This design was run with modified .lib files in place of the original ASAP7 PDK's. Gate delays, capacitances and power were changed (see the excerpt below), so these are not the results of the original ASAP7. The PDK's .lef, .gds and wire RC files are unchanged.

## config.mk

```make
export PLATFORM = asap7
export DESIGN_NAME = edge_detect_multi
export DESIGN_NICKNAME = d
export VERILOG_FILES = /design/src/rtl/edge_detect_multi_pkg.sv /design/src/rtl/edge_detect_multi_chan.sv /design/src/rtl/edge_detect_multi.sv
export SDC_FILE = /design/constraint.sdc
export NUM_CORES = 1
export LEC_CHECK = 0
export BC_NLDM_LIB_FILES = /design/modified/asap7sc7p5t_AO_RVT_FF_nldm_211120.lib /design/modified/asap7sc7p5t_INVBUF_RVT_FF_nldm_220122.lib /design/modified/asap7sc7p5t_OA_RVT_FF_nldm_211120.lib /design/modified/asap7sc7p5t_SIMPLE_RVT_FF_nldm_211120.lib /design/modified/asap7sc7p5t_SEQ_RVT_FF_nldm_220123.lib
export BUFFER_PORTS_ARGS = -buffer_cell BUFx2_ASAP7_75t_R
export CAP_MARGIN = 20
export CORE_AREA = 1 1 5.1 5.3
export CORNER = BC
export CTS_CLUSTER_DIAMETER = 10
export CTS_CLUSTER_SIZE = 28
export DETAILED_ROUTE_END_ITERATION = 10
export DIE_AREA = 0 0 6.1 6.3
export HOLD_SLACK_MARGIN = 3.0
export PLACE_DENSITY_LB_ADDON = 0.25
export SYNTH_ARGS = -nofsm -noshare
export SYNTH_HDL_FRONTEND = slang
export SYNTH_HIERARCHICAL = 1
export SYNTH_MINIMUM_KEEP_SIZE = 0
export SYNTH_SLANG_ARGS = --single-unit
```

## constraint.sdc

```tcl
# times in ps, capacitances in fF
create_clock -name clk -period 155 [get_ports clk]
set_input_delay 23.25 -clock clk [delete_from_list [all_inputs] [get_ports clk]]
set_output_delay 23.25 -clock clk [all_outputs]
set_load 5 [all_outputs]
```

## src/rtl/edge_detect_multi_pkg.sv

```systemverilog
// Shared types for the multi-channel edge detector.
// Optional feature macro used by the top: EDGE_SYNC_EN (2-flop input synchroniser).
package edge_pkg;

  typedef enum logic [1:0] {
    ST_LOW     = 2'd0,
    ST_PEND_HI = 2'd1,
    ST_HIGH    = 2'd2,
    ST_PEND_LO = 2'd3
  } edge_state_t;

  typedef enum logic [1:0] {
    EM_OFF  = 2'b00,
    EM_RISE = 2'b01,
    EM_FALL = 2'b10,
    EM_BOTH = 2'b11
  } edge_mode_t;

  // Filter counter width: $clog2(filt+1), never below one bit.
  function automatic int unsigned cnt_width(input int unsigned filt);
    int unsigned w;
    w = $clog2(filt + 1);
    return (w < 1) ? 1 : w;
  endfunction

endpackage

```

## src/rtl/edge_detect_multi_chan.sv

```systemverilog
// One edge-detector channel: level FSM with stability filter, mode
// qualification, Mealy or registered (Moore) tick/dir, sticky pending flag.
module edge_chan
  import edge_pkg::*;
#(
  parameter int unsigned FILT_CYCLES = 0,
  parameter int unsigned MOORE       = 0
) (
  input  logic       clk,
  input  logic       reset,
  input  logic       level,
  input  logic [1:0] mode,
  input  logic       clr,
  output logic       tick,
  output logic       dir,
  output logic       pending
);

  localparam int unsigned CW       = cnt_width(FILT_CYCLES);
  localparam bit          FILT_IMM = (FILT_CYCLES <= 1);
  localparam int unsigned LAST_INT = (FILT_CYCLES > 1) ? (FILT_CYCLES - 1) : 0;
  localparam logic [CW-1:0] CNT_LAST = CW'(LAST_INT);

  edge_state_t   state_q, state_d;
  logic [CW-1:0] cnt_q, cnt_d;
  logic          pending_q, pending_d;

  logic       acc;
  logic       acc_dir;
  logic       qual;
  logic       qual_dir;
  edge_mode_t mode_e;
  logic       rise_en;
  logic       fall_en;

  assign mode_e  = edge_mode_t'(mode);
  assign rise_en = (mode_e == EM_RISE) || (mode_e == EM_BOTH);
  assign fall_en = (mode_e == EM_FALL) || (mode_e == EM_BOTH);

  // Next-state, filter counter and acceptance decode
  always_comb begin
    state_d = state_q;
    cnt_d   = cnt_q;
    acc     = 1'b0;
    acc_dir = 1'b0;
    unique case (state_q)
      ST_LOW: begin
        if (level) begin
          if (FILT_IMM) begin
            acc     = 1'b1;
            acc_dir = 1'b1;
            state_d = ST_HIGH;
          end else begin
            cnt_d   = CW'(1);
            state_d = ST_PEND_HI;
          end
        end
      end
      ST_PEND_HI: begin
        if (!level) begin
          cnt_d   = '0;
          state_d = ST_LOW;
        end else if (cnt_q == CNT_LAST) begin
          acc     = 1'b1;
          acc_dir = 1'b1;
          cnt_d   = '0;
          state_d = ST_HIGH;
        end else begin
          cnt_d = cnt_q + CW'(1);
        end
      end
      ST_HIGH: begin
        if (!level) begin
          if (FILT_IMM) begin
            acc     = 1'b1;
            acc_dir = 1'b0;
            state_d = ST_LOW;
          end else begin
            cnt_d   = CW'(1);
            state_d = ST_PEND_LO;
          end
        end
      end
      ST_PEND_LO: begin
        if (level) begin
          cnt_d   = '0;
          state_d = ST_HIGH;
        end else if (cnt_q == CNT_LAST) begin
          acc     = 1'b1;
          acc_dir = 1'b0;
          cnt_d   = '0;
          state_d = ST_LOW;
        end else begin
          cnt_d = cnt_q + CW'(1);
        end
      end
      default: begin
        cnt_d   = '0;
        state_d = ST_LOW;
      end
    endcase
  end

  // Qualify the accepted edge against the mode and update the sticky flag
  always_comb begin
    qual      = acc && (acc_dir ? rise_en : fall_en);
    qual_dir  = qual && acc_dir;
    pending_d = qual | (pending_q & ~clr);
  end

  // Channel state, filter counter and pending registers
  always_ff @(posedge clk) begin
    if (reset) begin
      state_q   <= ST_LOW;
      cnt_q     <= '0;
      pending_q <= 1'b0;
    end else begin
      state_q   <= state_d;
      cnt_q     <= cnt_d;
      pending_q <= pending_d;
    end
  end

  assign pending = pending_q;

  generate
    if (MOORE != 0) begin : g_moore
      logic tick_q, tick_d;
      logic dir_q, dir_d;

      // Registered copy of the Mealy terms
      always_comb begin
        tick_d = qual;
        dir_d  = qual_dir;
      end

      // Moore output registers
      always_ff @(posedge clk) begin
        if (reset) begin
          tick_q <= 1'b0;
          dir_q  <= 1'b0;
        end else begin
          tick_q <= tick_d;
          dir_q  <= dir_d;
        end
      end

      assign tick = tick_q;
      assign dir  = dir_q;
    end else begin : g_mealy
      assign tick = qual;
      assign dir  = qual_dir;
    end
  endgenerate

endmodule

```

## src/rtl/edge_detect_multi.sv

```systemverilog
// Multi-channel edge detector top: optional input synchroniser, CH channel
// instances and the any_pending reduction.
// Define EDGE_SYNC_EN to insert a 2-flop synchroniser on every level bit.
module edge_detect_multi
  import edge_pkg::*;
#(
  parameter int unsigned CH          = 4,
  parameter int unsigned FILT_CYCLES = 0,
  parameter int unsigned MOORE       = 0
) (
  input  logic            clk,
  input  logic            reset,
  input  logic [CH-1:0]   level,
  input  logic [2*CH-1:0] mode,
  input  logic [CH-1:0]   clr,
  output logic [CH-1:0]   tick,
  output logic [CH-1:0]   dir,
  output logic [CH-1:0]   pending,
  output logic            any_pending
);

  logic [CH-1:0] level_s;

`ifdef EDGE_SYNC_EN
  logic [CH-1:0] sync1_q, sync1_d;
  logic [CH-1:0] sync2_q, sync2_d;

  // Synchroniser shift
  always_comb begin
    sync1_d = level;
    sync2_d = sync1_q;
  end

  // Two-stage synchroniser flops
  always_ff @(posedge clk) begin
    if (reset) begin
      sync1_q <= '0;
      sync2_q <= '0;
    end else begin
      sync1_q <= sync1_d;
      sync2_q <= sync2_d;
    end
  end

  assign level_s = sync2_q;
`else
  assign level_s = level;
`endif

  generate
    for (genvar i = 0; i < int'(CH); i++) begin : g_chan
      edge_chan #(
        .FILT_CYCLES (FILT_CYCLES),
        .MOORE       (MOORE)
      ) u_chan (
        .clk     (clk),
        .reset   (reset),
        .level   (level_s[i]),
        .mode    (mode[2*i+1:2*i]),
        .clr     (clr[i]),
        .tick    (tick[i]),
        .dir     (dir[i]),
        .pending (pending[i])
      );
    end
  endgenerate

  assign any_pending = |pending;

endmodule

```

## asap7_excerpts/config.mk

```make
# From asap7/config.mk (excerpt)
# The design's config.mk overrides what is set with ?=.
export DONT_USE_CELLS          = *x1p*_ASAP7* *xp*_ASAP7*
export DONT_USE_CELLS          += SDF* ICG*
export IO_PLACER_H             ?= M4
export IO_PLACER_V             ?= M5
export MIN_ROUTING_LAYER       ?= M2
export MIN_CLK_ROUTING_LAYER   ?= M4
export MAX_ROUTING_LAYER       ?= M7
```

## asap7_excerpts/tech.lef

```lef
# From asap7/lef/asap7_tech_1x_201209.lef (excerpt)
LAYER M1
  TYPE ROUTING ;
  DIRECTION VERTICAL ;
  PITCH 0.036 ;
  WIDTH 0.018 ;
END M1
LAYER M2
  TYPE ROUTING ;
  DIRECTION HORIZONTAL ;
  WIDTH 0.018 ;
  PITCH 0.045 0.036 ;
END M2
LAYER M3
  TYPE ROUTING ;
  DIRECTION VERTICAL ;
  PITCH 0.036 ;
  WIDTH 0.018 ;
END M3
LAYER M4
  TYPE ROUTING ;
  DIRECTION HORIZONTAL ;
  PITCH 0.048 ;
  WIDTH 0.024 ;
END M4
LAYER M5
  TYPE ROUTING ;
  DIRECTION VERTICAL ;
  PITCH 0.048 ;
  WIDTH 0.024 ;
END M5
LAYER M6
  TYPE ROUTING ;
  DIRECTION HORIZONTAL ;
  PITCH 0.064 ;
  WIDTH 0.032 ;
END M6
LAYER M7
  TYPE ROUTING ;
  DIRECTION VERTICAL ;
  PITCH 0.064 ;
  WIDTH 0.032 ;
  TYPE ROUTING ;
  DIRECTION VERTICAL ;
END M7
# From asap7/lef/asap7sc7p5t_28_R_1x_220121a.lef (excerpt)
SITE asap7sc7p5t
  CLASS CORE ;
  SIZE 0.054 BY 0.270 ;
END asap7sc7p5t
```

## asap7_excerpts/setRC.tcl

```tcl
# From asap7/setRC.tcl (excerpt)
# Resistance in kohm and capacitance in fF, per um of wire. Final timing uses extracted values instead.
set_layer_rc -layer M2 -resistance 4.62311E-02 -capacitance 1.84542E-01
set_layer_rc -layer M3 -resistance 3.63251E-02 -capacitance 1.53955E-01
set_layer_rc -layer M4 -resistance 2.03083E-02 -capacitance 1.89434E-01
set_layer_rc -layer M5 -resistance 1.93005E-02 -capacitance 1.71593E-01
set_layer_rc -layer M6 -resistance 1.18619E-02 -capacitance 1.76146E-01
set_layer_rc -layer M7 -resistance 1.25311E-02 -capacitance 1.47030E-01
set_wire_rc -signal -resistance 3.23151E-02 -capacitance 1.73323E-01
set_wire_rc -clock -resistance 5.13971E-02 -capacitance 1.44549E-01
```

## asap7_excerpts/modified/cells.lib

```liberty
/* modified .lib (not the original values) */
/* An excerpt, not the whole library; the values are the modified ones that the flow read. Cells:
   for some kinds of gate, the type with the most total area after synthesis of run 1. Some cells of
   the worst setup path after layout of run 1 are included. Some of that path's arcs have their
   delay table, with only the index points near the path's slews and loads. The other tables are
   samples, cut to their first index points. Units and nominal conditions, the same in each file,
   are given once. Other cells, attributes and tables are omitted. */
/* /design/modified/asap7sc7p5t_AO_RVT_FF_nldm_211120.lib (modified) */
library (asap7sc7p5t_AO_RVT_FF_nldm_211120) {
  delay_model : table_lookup;
  capacitive_load_unit (1,ff);
  leakage_power_unit : "1pW";
  time_unit : "1ps";
  voltage_unit : "1V";
  nom_voltage : 0.77;
  lu_table_template (delay_template_7x7_x1) {
    variable_1 : input_net_transition;
    variable_2 : total_output_net_capacitance;
  }
  cell (AO21x2_ASAP7_75t_R) {
    area : 0.10206;
    leakage_power () {
      value : 160.377;
    }
    pin (Y) {
      direction : output;
      function : "(A1 * A2) + (B)";
      timing () {
        related_pin : "A1";
        timing_sense : positive_unate;
        timing_type : combinational;
        cell_rise (delay_template_7x7_x1) {
          index_1 ("5, 10");
          index_2 ("1.44, 2.88");
          values ( \
            "14.6812, 17.1617", \
            "15.5892, 18.0691" \
          );
        }
      }
    }
    pin (A1) {
      direction : input;
      capacitance : 0.867489;
    }
    pin (A2) {
      direction : input;
      capacitance : 0.889781;
    }
    pin (B) {
      direction : input;
      capacitance : 0.890135;
    }
  }
}
/* /design/modified/asap7sc7p5t_INVBUF_RVT_FF_nldm_220122.lib (modified) */
library (asap7sc7p5t_INVBUF_RVT_FF_nldm_211120) {
  lu_table_template (delay_template_7x7_x1) {
    variable_1 : input_net_transition;
    variable_2 : total_output_net_capacitance;
  }
  cell (BUFx3_ASAP7_75t_R) {
    area : 0.08748;
    pin (Y) {
      direction : output;
      function : "A";
      timing () {
        related_pin : "A";
        timing_sense : positive_unate;
        timing_type : combinational;
        cell_fall (delay_template_7x7_x1) {
          index_1 ("5, 10, 20");
          index_2 ("2.88, 5.76, 11.52");
          values ( \
            "19.7136, 23.598, 30.4587", \
            "22.0231, 25.8979, 32.7613", \
            "26.4283, 30.3103, 37.192" \
          );
        }
      }
    }
    pin (A) {
      direction : input;
      capacitance : 0.977853;
    }
  }
  cell (INVx1_ASAP7_75t_R) {
    area : 0.04374;
    leakage_power () {
      value : 57.0784;
    }
    pin (Y) {
      direction : output;
      function : "!A";
    }
    pin (A) {
      direction : input;
      capacitance : 0.704227;
    }
  }
  cell (INVx2_ASAP7_75t_R) {
    area : 0.05832;
    pin (Y) {
      direction : output;
      function : "!A";
      timing () {
        related_pin : "A";
        timing_sense : negative_unate;
        timing_type : combinational;
        cell_fall (delay_template_7x7_x1) {
          index_1 ("20, 40, 80");
          index_2 ("1.44, 2.88");
          values ( \
            "8.08202, 11.3225", \
            "10.1427, 14.522", \
            "12.5318, 18.3416" \
          );
        }
      }
    }
    pin (A) {
      direction : input;
      capacitance : 1.36006;
    }
  }
}
/* /design/modified/asap7sc7p5t_OA_RVT_FF_nldm_211120.lib (modified) */
library (asap7sc7p5t_OA_RVT_FF_nldm_211120) {
  lu_table_template (delay_template_7x7_x1) {
    variable_1 : input_net_transition;
    variable_2 : total_output_net_capacitance;
  }
  cell (OA21x2_ASAP7_75t_R) {
    area : 0.10206;
    leakage_power () {
      value : 156.279;
    }
    pin (Y) {
      direction : output;
      function : "(A1 * B) + (A2 * B)";
      timing () {
        related_pin : "A1";
        timing_sense : positive_unate;
        timing_type : combinational;
        cell_rise (delay_template_7x7_x1) {
          index_1 ("5, 10");
          index_2 ("1.44, 2.88, 5.76");
          values ( \
            "21.6187, 25.1166, 31.1082", \
            "23.6388, 27.1375, 33.1244" \
          );
        }
      }
    }
    pin (A1) {
      direction : input;
      capacitance : 0.649275;
    }
    pin (A2) {
      direction : input;
      capacitance : 0.680915;
    }
    pin (B) {
      direction : input;
      capacitance : 0.668137;
    }
  }
}
/* /design/modified/asap7sc7p5t_SIMPLE_RVT_FF_nldm_211120.lib (modified) */
library (asap7sc7p5t_SIMPLE_RVT_FF_nldm_250407) {
  lu_table_template (delay_template_7x7) {
    variable_1 : input_net_transition;
    variable_2 : total_output_net_capacitance;
  }
  power_lut_template (power_template_7x7) {
    variable_1 : input_transition_time;
    variable_2 : total_output_net_capacitance;
  }
  cell (AND3x2_ASAP7_75t_R) {
    area : 0.10206;
    cell_leakage_power : 106.247;
    leakage_power () {
      value : 106.247;
    }
    pin (Y) {
      direction : output;
      function : "(A * B * C)";
      timing () {
        related_pin : "A";
        timing_sense : positive_unate;
        timing_type : combinational;
        cell_rise (delay_template_7x7) {
          index_1 ("5, 10, 20");
          index_2 ("1.44, 2.88, 5.76");
          values ( \
            "17.218, 19.7654, 23.9957", \
            "18.343, 20.8906, 25.1158", \
            "20.7622, 23.2951, 27.5128" \
          );
        }
      }
      internal_power () {
        related_pin : "C";
        rise_power (power_template_7x7) {
          index_1 ("5, 10, 20");
          index_2 ("1.44, 2.88");
          values ( \
            "0.63862, 0.650506", \
            "0.628391, 0.639713", \
            "0.617425, 0.628197" \
          );
        }
      }
    }
    pin (A) {
      direction : input;
      capacitance : 0.817657;
    }
    pin (B) {
      direction : input;
      capacitance : 0.765419;
    }
    pin (C) {
      direction : input;
      capacitance : 0.806898;
    }
  }
  cell (NOR2x1_ASAP7_75t_R) {
    area : 0.08748;
    cell_leakage_power : 74.3141;
    leakage_power () {
      value : 74.3141;
    }
    pin (Y) {
      direction : output;
      function : "(!A * !B)";
      timing () {
        related_pin : "A";
        timing_sense : negative_unate;
        timing_type : combinational;
        cell_rise (delay_template_7x7) {
          index_1 ("5, 10");
          index_2 ("0.72, 1.44, 2.88");
          values ( \
            "7.13901, 9.12662, 13.0141", \
            "8.42133, 10.4724, 14.3794" \
          );
        }
      }
      internal_power () {
        related_pin : "B";
        rise_power (power_template_7x7) {
          index_1 ("5, 10, 20");
          index_2 ("0.72, 1.44, 2.88");
          values ( \
            "0.571121, 0.58432, 0.594935", \
            "0.556447, 0.567393, 0.581817", \
            "0.553854, 0.559408, 0.568607" \
          );
        }
      }
    }
    pin (A) {
      direction : input;
      capacitance : 1.05676;
    }
    pin (B) {
      direction : input;
      capacitance : 1.07106;
    }
  }
  cell (OR4x1_ASAP7_75t_R) {
    area : 0.10206;
    cell_leakage_power : 62.8269;
    leakage_power () {
      value : 62.8269;
    }
    pin (Y) {
      direction : output;
      function : "(A) + (B) + (C) + (D)";
      timing () {
        related_pin : "D";
        timing_sense : positive_unate;
        timing_type : combinational;
        cell_fall (delay_template_7x7) {
          index_1 ("10, 20");
          index_2 ("0.72, 1.44");
          values ( \
            "29.1624, 32.3543", \
            "30.8342, 34.0349" \
          );
        }
      }
    }
    pin (A) {
      direction : input;
      capacitance : 0.742331;
    }
    pin (B) {
      direction : input;
      capacitance : 0.693419;
    }
    pin (C) {
      direction : input;
      capacitance : 0.691937;
    }
    pin (D) {
      direction : input;
      capacitance : 0.712401;
    }
  }
}
/* /design/modified/asap7sc7p5t_SEQ_RVT_FF_nldm_220123.lib (modified) */
library (asap7sc7p5t_SEQ_RVT_FF_nldm_220123) {
  lu_table_template (delay_template_7x7) {
    variable_1 : input_net_transition;
    variable_2 : total_output_net_capacitance;
  }
  power_lut_template (passive_power_template_7x1) {
    variable_1 : input_transition_time;
  }
  cell (DFFHQNx1_ASAP7_75t_R) {
    area : 0.2916;
    leakage_power () {
      value : 146.177;
    }
    pin (QN) {
      direction : output;
      function : "IQN";
      timing () {
        related_pin : "CLK";
        timing_sense : non_unate;
        timing_type : rising_edge;
        cell_rise (delay_template_7x7) {
          index_1 ("10, 20, 40");
          index_2 ("0.72, 1.44, 2.88");
          values ( \
            "37.8007, 41.3227, 47.1573", \
            "40.5441, 44.1108, 49.9376", \
            "44.5093, 48.0825, 53.9073" \
          );
        }
      }
    }
    pin (CLK) {
      direction : input;
      capacitance : 0.657733;
      internal_power () {
        when : "(!D * !QN)";
        fall_power (passive_power_template_7x1) {
          index_1 ("5, 10");
          values ( \
            "0.722639, 0.716806" \
          );
        }
      }
    }
    pin (D) {
      direction : input;
      capacitance : 0.782901;
    }
    ff (IQN,IQNN) {
      clocked_on : "CLK";
      next_state : "!D";
    }
  }
}
```

The following results are with the modified .lib, not the original.
**Word level (Yosys, flattened, before mapping)**

Index checks and enable logic that the tools add are counted.

- Add/sub/neg operators: 4
- Divide/modulo/power cells: 0
- Magnitude comparators: 0
- Eq/ne operators: 40
- Reductions and logical operators: 33
- Bitwise logic cells: 12
- Multiply operators: 0
- Shift-type cells: 0
- Muxes and demuxes: 76

Operators with widths:

| kind | number |
|---|---|
| 2-to-1 mux 2 bit | 24 |
| 2-to-1 mux 1 bit | 36 |
| == test 2 bit, second input constant | 16 |
| case mux 2 bit (4 select lines) | 4 |
| inequality test 3 bit, second input constant | 8 |
| == test 2 x 1 -> 1 bit, second input constant | 8 |
| inequality test 2 bit, second input constant | 8 |
| case mux 1 bit (4 select lines) | 4 |
| AND reduction 4 bit | 4 |
| case mux 1 bit (3 select lines) | 4 |
| logical AND 1 bit | 8 |
| logical NOT 2 bit | 4 |
| logical OR 1 bit | 8 |
| case mux 1 bit (2 select lines) | 4 |
| nonzero test 2 bit | 4 |
| OR reduction 2 bit | 4 |
| adder 1 bit, second input constant | 4 |
| AND 1 bit | 4 |
| NOT 1 bit | 4 |
| OR 1 bit | 4 |
| OR reduction 4 bit | 1 |

- Memory bits (writable): 0
- Logic and storage cells: 177
- Bits in latches: 0
- Register bits after elaboration: 16
- Output and inout bits: 13
- ROM bits: 0
- Memories kept: 0

**Logic depth before layout (Yosys ltp)**

Gate-level depths: netlist of run 1.

- Depth in word-level cells: 6
- Depth in mapped cells: 3
- Depth with buffers taken out: 3

**Hierarchy**

The synthesis of run 1 kept the hierarchy.

By module, submodules not included:

| module | instances | seq. area each (um2) | cells an instance | area an instance (um2) |
|---|---|---|---|---|
| edge_chan | 4 | 0.583 | 10 | 1.239 |
| edge_detect_multi | 1 | 0.000 | 1 | 0.102 |

**Worst setup path before layout of run 1**

No wires, ideal clock.

- Path kind: reg2out
- Start point: reg g_chan[0].u_chan.pending_q
- End point: out any_pending
- Setup slack: 19.8 ps
- Stages on the path, launching flop included: 3
- Arrival: 111.9 ps
- Cells stage by stage: DFFHQNx1 -> INVx1 -> OR4x1

- Cells in the longest elaborated chain, start to end: 1

RTL lines:

| element | RTL line | source |
|---|---|---|
| start: declaration | edge_detect_multi_chan.sv:26 | `logic pending_q, pending_d;` |
| start signal: assignment | edge_detect_multi_chan.sv:120 | `pending_q <= pending_d;` |
| OR reduction 4 bit | edge_detect_multi.sv:68 | `assign any_pending = \|pending;` |
| end: declaration | edge_detect_multi.sv:19 | `output logic any_pending` |

No other way between the ends.

**Final worst setup path of run 1**

- Start point: reg g_chan[1].u_chan.pending_q
- End point: out any_pending

- Cells in the longest elaborated chain, start to end: 1

RTL lines:

| element | RTL line |
|---|---|
| start: declaration | edge_detect_multi_chan.sv:26 |
| start signal: assignment | edge_detect_multi_chan.sv:120 |
| OR reduction 4 bit | edge_detect_multi.sv:68 |

No other way between the ends.

**Use of the excerpt's cells after synthesis of run 1**

Cells by type:

| library cell | number | total area (um2) |
|---|---|---|
| DFFHQNx1 | 8 | 2.333 |
| NOR2x1 | 8 | 0.700 |
| AND3x2 | 4 | 0.408 |
| AO21x2 | 4 | 0.408 |
| OA21x2 | 4 | 0.408 |
| INVx1 | 8 | 0.350 |
| OR4x1 | 1 | 0.102 |
| other types (1) | 4 | 0.350 |
| total | 41 | 5.059 |

**Slew, load and delay along the final worst setup path of run 1**

With extracted wires. A load is pins plus wire; the timer also models wire resistance, so a delay can differ from the table's value at that load.

- Path kind: reg2out
- Clock arrival at the launching flip-flop: 43.1 ps

Arcs:

| library cell | arc | edges | wire delay to the input (ps) | slew at the input (ps) | load (fF) | arc delay (ps) |
|---|---|---|---|---|---|---|
| DFFHQNx1 | CLK -> QN | rise -> rise | 0.0 | 17.7 | 2.43 | 47.4 |
| INVx2 | A -> Y | rise -> fall | 0.1 | 25.1 | 1.63 | 9.0 |
| OR4x1 | D -> Y | fall -> fall | 0.1 | 11.1 | 1.03 | 30.7 |
| BUFx3 | A -> Y | fall -> fall | 0.1 | 12.7 | 5.16 | 26.1 |

- Arrival: 157.0 ps
- Data required time: 131.8 ps
- Setup slack: -25.2 ps

The following results are with the modified .lib, not the original.
==> impl_metrics.yaml, run 1 <==
run_status:
  status: "finished with violations"
  failed_checks: "negative setup slack"
cells_and_area:
  utilization_pct: 58.8
  drive_gt1_share_pct: 74.4
  num-nets-final: 102
  diodes: 0
  fillCellCount: 107
  area_growth_syn_to_layout_pct: 90.8
synthesis:
  synth.distinct_cells: 8
  syn_area_sq_um: 5.06
  synth_area_leaders: "DFFHQNx1, NOR2x1, AND3x2"
  ys_ff_latch: 8
  yosys-top-cells-count: "DFFHQNx1, INVx1, NOR2x1"
  postSynthCellCount: 41
  async_reset_ff_share_pct: 0
  yosys_warnings: 36
  seq_area_frac_synth_pct: 46.1
  synth_top_area_cell: "DFFHQNx1"
  avgSynthCellArea_sq_um: 0.123
  mappedNetlistNets: 59
  synth_ff_type: "DFFHQNx1"
  yosysTopAreaCellShare_pct: 46.1
sta:
  rsz0062_at_grt: "true"
  max_freq_mhz: 5550
  fin_ws_ps: -25.2
  slew_headroom_pct: 91.4
  setup_viol: 9
  clock_skew_ps: 0.162
  worst_pin_slew_ps: 27.4
  hold_viol: 0
  slew_viol_final: 0
  finalCritPeriodShare_pct: 116
  finalCriticalPeriod_ps: 180
worst_setup_path:
  start_kind: "flop"
  critPathArrivalTime_ps: 157
  worstPathMaxFanout: 2
  setup.worst_path.end_class: "output port"
  path_cells: "INVx2 > OR4x1 > BUFx3"
  cp_slowest_stage_delay_ps: 47
  required_ps: 132
  cp_slowest_cell: "DFFHQNx1"
  critical_path_class: "flop to output port"
clock_tree:
  root_buffer: "BUFx2"
  htreeDepth: 1
  clock_latency_ps: 43
  cts_buffer_depth: 2
  cts.sink_count: 8
  cts_buffers: 3
  clk_pin_slew_ps: 18
  cts_tree: "done"
route:
  dr.pass1.iters: 2
  drc: 0
  postRouteAntennaNets: 0
  wl_m3_microns: 45
  drt_iter0_markers: 10
  routedWlPerCell_microns: 1.07
  via_per_inst: 4.19
  wl_microns: 120
  vias: 469
  drt-m2-wl_microns: 39
  wl_m4_microns: 23
power:
  pwr-share-clk_pct: 26.9
  p_per_area_nw_per_um2: 22700
  p_leak_nw: 8.43
  seqPwrFrac_pct: 38.7
  internal_power_mw: 0.149
  p_comb_share_pct: 34.4
  switchingPower_mw: 0.0702
  switching_share_pct: 32.0
  peakVddDrop_v: 0.00513
global_route:
  grt_max_degree: 5
  globalRoute.totalOverflow: 0
  grt_use_total_pct: 4.16
  grt_first_pass_wirelength_microns: 194
  first_global_vias: 528
die:
  die_x_microns: 6.10
  fp.coreArea_sq_um: 16.4
  die_h_microns: 6.30
  initial_utilization_pct: 30.8
  top_level_ports: 31
  die-area_sq_um: 38.4
  rows: 15
place:
  dp_worst_setup_slack_ps: 17.6
  dp_hpwl_microns: 99.8
  port_buffers: 30
  gp_congestion: 0.502
flow_run:
  max-cap-violations: 0
min_path:
  min_path_type: "input port to flop"
-- repair_timing --
item                                    4_1_cts  5_1_grt
endpoints found under the setup margin       13       13
resized for setup                            30        0
pin swaps                                     4        0
endpoints found under the hold margin         4        0
setup buffers                                 3        1
hold buffers                                  4        0
-- sequential cells by signal, summed over array words and instances, names as in the netlist --
| name | cells |
|---|---|
| g_chan.u_chan/pending | 4 |
| g_chan.u_chan/state_q | 4 |
-- kinds of logic after synthesis --
kind of cell | Yosys count | share of synthesized area [%]
flops | 8 | 46.1
simple gates | 17 | 30.8
buf+inv | 8 | 6.92
compound gates | 8 | 16.1
-- worst paths after layout --
path	start	endpoint	slack, ps	cells after the start
worst min register to register	g_chan[2].u_chan/state_q[1]	g_chan[2].u_chan/pending	81	3
worst max-delay path	g_chan[1].u_chan/pending	any_pending	-25	3
worst max register to register	g_chan[3].u_chan/state_q[1]	g_chan[3].u_chan/pending	41	3
worst min-delay path	reset	g_chan[3].u_chan/state_q[1]	7	3
-- stage by stage --
stage          hold WS (ps)  total power, mW  cell area [sq um]  TNS [ps]  instances
3_3_place_gp           45.5            0.146               8.12         0        101
4_1_cts                6.38            0.220               9.56      -113        111
2_1_floorplan          24.2            0.120               5.06         0         41
5_1_grt                6.04            0.226               9.65      -160        112
6_report               7.04            0.220               9.65      -106        112
3_5_place_dp           46.0            0.146               8.12         0        101
-- critical path: cells and delay by family, from the launching register on --
kind,cells,cell delay (ps)
simple gates,1,31
buf+inv,2,35
flops,1,47
-- power by group through the flow --
stage / clock network [mW] / registers [mW] / logic [mW]
4_1_cts: 0.0605 / 0.0849 / 0.0749
2_1_floorplan: 0 / 0.0868 / 0.0336
6_report: 0.0591 / 0.0849 / 0.0755
5_1_grt: 0.0634 / 0.0850 / 0.0778
3_5_place_dp: 0 / 0.0871 / 0.0586
3_3_place_gp: 0 / 0.0870 / 0.0586
-- cells in the final DEF, fill, tap and decap left out, drive strengths merged --
cell / instances
BUF: 41
DFFHQN: 8
NOR2: 8
OR4: 1
OA21: 4
AO21: 4
AND3: 4
INV: 8
AND2: 4
-- layer usage --
metal	vias up	track usage, %	share of wire (%)
M1	211	-	-
M2	209	6.57	33
M3	35	6.83	38
M4	14	3.90	19
M5	0	3.70	10
M6	0	0	0
M7	-	0	0
-- final cells by class --
class                           count  area, sq um  area share [%]
Sequential cell                     8         2.33            24.2
Tap cell                           30        0.875            9.06
Clock buffer                        3        0.219            2.27
Multi-Input combinational cell     25         2.38            24.6
Timing Repair Buffer               38         3.44            35.6
Inverter                            8        0.408            4.23
No activity file was read; power rests on OpenSTA's default activity.
==> run 2: changes to the inputs <==
==> constraint.sdc (replaced) <==
# times in ps, capacitances in fF
create_clock -name clk -period 155 [get_ports clk]
set_input_delay 0 -clock clk [delete_from_list [all_inputs] [get_ports clk]]
set_output_delay 0 -clock clk [all_outputs]
set_load 5 [all_outputs]
The following results are with the modified .lib, not the original.
==> impl_metrics.yaml, run 2 (synthesized netlist as in run 1, its figures left out) <==
route:
  dr.pass1.iters: 1
  drt_iter0_markers: 0
  drc: 0
  wl_microns: 130
  postRouteAntennaNets: 0
  wl_m4_microns: 22
  wl_m3_microns: 50
  topRoutingLayerUsed: "M5"
  via_per_inst: 4.53
  drt-m2-wl_microns: 44
  vias: 575
  routedWlPerCell_microns: 1.02
clock_tree:
  htreeDepth: 1
  root_buffer: "BUFx2"
  clock_latency_ps: 43
  cts_tree: "done"
  cts.sink_count: 8
  cts_buffer_depth: 2
  cts_buffers: 3
  clk_pin_slew_ps: 19
die:
  fp.coreArea_sq_um: 16.4
  die_h_microns: 6.30
  die-area_sq_um: 38.4
  initial_utilization_pct: 30.8
  rows: 15
  die_x_microns: 6.10
  top_level_ports: 31
cells_and_area:
  final_cells: 127
  num-nets-final: 117
  diodes: 0
  drive_gt1_share_pct: 76.3
  mostFrequentLayoutCell: "BUFx2"
  fillCellCount: 106
  layout_common_cells: "BUFx2, NOR2x1, DFFHQNx1"
  area_growth_syn_to_layout_pct: 101
  utilization_pct: 61.9
min_path:
  min_path_type: "input port to flop"
worst_setup_path:
  cp_slowest_cell: "DFFHQNx1"
  critPathArrivalTime_ps: 158
  critical_path_class: "flop to output port"
  setup.worst_path.end_class: "output port"
  path_cells: "INVx2 > OR4x1 > BUFx3"
  required_ps: 155
  start_kind: "flop"
  worstPathMaxFanout: 2
  cp_slowest_stage_delay_ps: 48
run_status:
  status: "finished with violations"
  failed_checks: "negative setup slack"
power:
  p_per_area_nw_per_um2: 21700
  p_leak_nw: 8.14
  peakVddDrop_v: 0.00577
  power_mw: 0.220
global_route:
  first_global_vias: 632
  grt_use_total_pct: 4.47
  grt_first_pass_wirelength_microns: 217
  grt_max_degree: 5
  globalRoute.totalOverflow: 0
place:
  dp_cells: 101
  gp_congestion: 0.501
  port_buffers: 30
  dp_worst_setup_slack_ps: 40.6
sta:
  setup_tns_ps: -3.05
  finalCritPeriodShare_pct: 102
  max_freq_mhz: 6330
  slew_viol_final: 0
  worst_pin_slew_ps: 27.6
  slew_headroom_pct: 91.4
  finalCriticalPeriod_ps: 158
  clock_skew_ps: 0.196
  hold_viol: 0
  rsz0062_at_grt: "true"
  setup_viol: 1
  fin_ws_ps: -3.05
flow_run:
  max-cap-violations: 0
[run 2: cell types whose count changed in the layout (fill, tap and decap cells not counted)]
| cell | previous run | this run |
|---|---|---|
| BUFx6f | 8 | 0 |
| INVx1 | 4 | 6 |
| BUFx2 | 27 | 49 |
| INVx2 | 4 | 2 |
| BUFx3 | 6 | 7 |
[run 2: worst max-delay path: cells and delay by family (launching register included)]
family	cells	cell delay (ps)
buffers and inverters	2	35
and+or+nand+nor	1	31
DFF	1	48
[run 2: stage by stage]
| stage | hold WS [ps] | area (sq um) |
|---|---|---|
| CTS | 15.5 | 10.1 |
| finish | 16.3 | 10.1 |
| global placement | 22.3 | 8.12 |
| floorplan | 0.975 | 5.06 |
| global route | 15.2 | 10.1 |
| detailed placement | 22.4 | 8.12 |
[run 2: per-layer routing]
layer | vias to the layer above | GRT usage [%]
M2 | 283 | 7.31
M7 | - | 0
M6 | 0 | 0
M5 | 0 | 3.16
M4 | 15 | 4.01
M3 | 36 | 7.89
M1 | 241 | -
[run 2: layout make-up]
cell class	count	area [sq um]	share of cell area [%]
clock buffers	3	0.219	2.16
inverters	8	0.379	3.74
multi-input cells	25	2.38	23.4
flip-flops and latches	8	2.33	23.0
well taps	30	0.875	8.62
repair buffers	53	3.97	39.1
[run 2: worst paths after layout]
| kind | slack (ps) | to | start | cells past startpoint |
|---|---|---|---|---|
| min | 16 | g_chan[1].u_chan/pending | mode[3] | 4 |
| max | -3 | any_pending | g_chan[0].u_chan/pending | 3 |
| min reg2reg | 80 | g_chan[2].u_chan/pending | g_chan[2].u_chan/pending | 3 |
| max reg2reg | 25 | g_chan[2].u_chan/pending | g_chan[2].u_chan/state_q[1] | 4 |
[run 2: power by group]
part,switching [mW],total (mW),internal [mW]
sequential,0.00352,0.0846,0.0810
combinational,0.0358,0.0764,0.0405
clock,0.0319,0.0595,0.0276
total,0.0713,0.220,0.149
[run 2: what timing repair did]
action | in CTS | in global routing
endpoints found under the setup margin | 1 | 5
cloned | 0 | 0
hold endpoints to repair | 8 | 0
setup buffers | 2 | 0
hold buffers | 21 | 0
pin swaps | 0 | 1
resized for setup | 3 | 4
==> run 3: changes to the inputs <==
--- a/config.mk
+++ b/config.mk
@@ -15,7 +15,7 @@
 export DETAILED_ROUTE_END_ITERATION = 10
 export DIE_AREA = 0 0 6.1 6.3
 export HOLD_SLACK_MARGIN = 3.0
-export PLACE_DENSITY_LB_ADDON = 0.25
+export PLACE_DENSITY = 0.6
 export SYNTH_ARGS = -nofsm -noshare
 export SYNTH_HDL_FRONTEND = slang
 export SYNTH_HIERARCHICAL = 1
The following results are with the modified .lib, not the original.
==> impl_metrics.yaml, run 3 (synthesized netlist as in run 1, its figures left out) <==
clock_tree:
  clk_pin_slew_ps: 19
  root_buffer: "BUFx2"
  cts.sink_count: 8
  htreeDepth: 1
  cts_tree: "done"
  clock_latency_ps: 44
  cts_buffer_depth: 2
  cts_buffers: 3
die:
  fp.coreArea_sq_um: 16.4
  initial_utilization_pct: 30.8
  rows: 15
  die_h_microns: 6.30
  top_level_ports: 31
  die_x_microns: 6.10
  die-area_sq_um: 38.4
cells_and_area:
  fillCellCount: 107
  area_growth_syn_to_layout_pct: 103
  drive_gt1_share_pct: 77.6
  diodes: 0
  num-nets-final: 118
  utilization_pct: 62.6
  multi_input_area_sq_um: 2.38
  seqCellArea_sq_um: 2.33
  mostFrequentLayoutCell: "BUFx2"
  layout_common_cells: "BUFx2, NOR2x1, DFFHQNx1"
power:
  p_per_area_nw_per_um2: 21600
  peakVddDrop_v: 0.00435
  p_leak_nw: 8.27
route:
  wl_m3_microns: 51
  wl_microns: 128
  postRouteAntennaNets: 0
  dr.pass1.iters: 2
  drt-m2-wl_microns: 43
  routedWlPerCell_microns: 1.00
  drc: 0
  vias: 543
  via_per_inst: 4.24
  wl_m4_microns: 24
  drt_iter0_markers: 10
sta:
  max_freq_mhz: 6310
  holdWs_ps: 15.6
  rsz0062_at_grt: "true"
  clock_skew_ps: 0.158
  fin_ws_ps: -3.39
  slew_headroom_pct: 91.5
  finalCritPeriodShare_pct: 102
  setup_viol: 1
  worst_pin_slew_ps: 27.1
  finalCriticalPeriod_ps: 158
  hold_viol: 0
  slew_viol_final: 0
worst_setup_path:
  critical_path_class: "flop to output port"
  critPathArrivalTime_ps: 158
  path_cells: "INVx2 > OR4x1 > BUFx3"
  setup.worst_path.end_class: "output port"
  required_ps: 155
  cp_slowest_stage_delay_ps: 48
  worstPathMaxFanout: 2
  start_kind: "flop"
  cp_slowest_cell: "DFFHQNx1"
run_status:
  failed_checks: "negative setup slack"
  status: "finished with violations"
place:
  gp_congestion: 0.482
  dp_hpwl_microns: 98.7
  dp_worst_setup_slack_ps: 40.7
  port_buffers: 30
flow_run:
  max-cap-violations: 0
global_route:
  grt_max_degree: 5
  first_global_vias: 633
  grt_use_total_pct: 4.68
  grt_first_pass_wirelength_microns: 228
  globalRoute.totalOverflow: 0
min_path:
  min_path_type: "input port to flop"
[run 3: cell types whose count changed in the layout (fill, tap and decap cells not counted)]
| cell | delta |
|---|---|
| BUFx2 | +1 |
| BUFx3 | -1 |
| BUFx4f | +1 |
| INVx1 | -1 |
| INVx2 | +1 |
[run 3: worst paths after layout]
check | start | end | slack, ps | cells after the start
worst max-delay path | g_chan[3].u_chan/pending | any_pending | -3 | 3
worst min-delay path | mode[3] | g_chan[1].u_chan/pending | 16 | 4
worst max register to register | g_chan[0].u_chan/state_q[1] | g_chan[0].u_chan/pending | 25 | 4
worst min register to register | g_chan[2].u_chan/pending | g_chan[2].u_chan/pending | 80 | 3
[run 3: report_power, final]
part	switching, mW	total [mW]	internal [mW]
Combinational	0.0359	0.0772	0.0413
Clock	0.0320	0.0597	0.0276
Sequential	0.00375	0.0848	0.0810
[run 3: repair_timing]
item,4_1_cts,5_1_grt
gates cloned,0,0
setup buffers,2,0
hold buffers,22,0
hold endpoints to repair,8,0
endpoints found under the setup margin,1,5
pin swaps,0,1
gates resized for setup,4,5
[run 3: area by class of cell]
class / instances / area share [%]
Inverter: 8 / 3.84
Sequential cell: 8 / 22.7
Tap cell: 30 / 8.52
Clock buffer: 3 / 2.13
Multi-Input combinational cell: 25 / 23.2
Timing Repair Buffer: 54 / 39.6
[run 3: critical path, delay by kind of cell (launching register included)]
family / cells / cell delay [ps]
and+or+nand+nor: 1 / 31
buffers and inverters: 2 / 35
DFF: 1 / 48
[run 3: per-layer routing]
layer	share of wire, %	track usage, %
M6	0	0
M2	34	8.11
M7	0	0
M3	40	7.89
M5	7.0	2.83
M4	19	4.70
[run 3: per-stage QoR]
step	setup TNS [ps]	power [mW]	area, sq um	cells
finish	-3.39	0.222	10.3	128
global route	-8.20	0.228	10.3	128
CTS	-3.76	0.220	10.2	128
detailed placement	0	0.146	8.12	101
global placement	0	0.146	8.12	101
floorplan	0	0.120	5.06	41
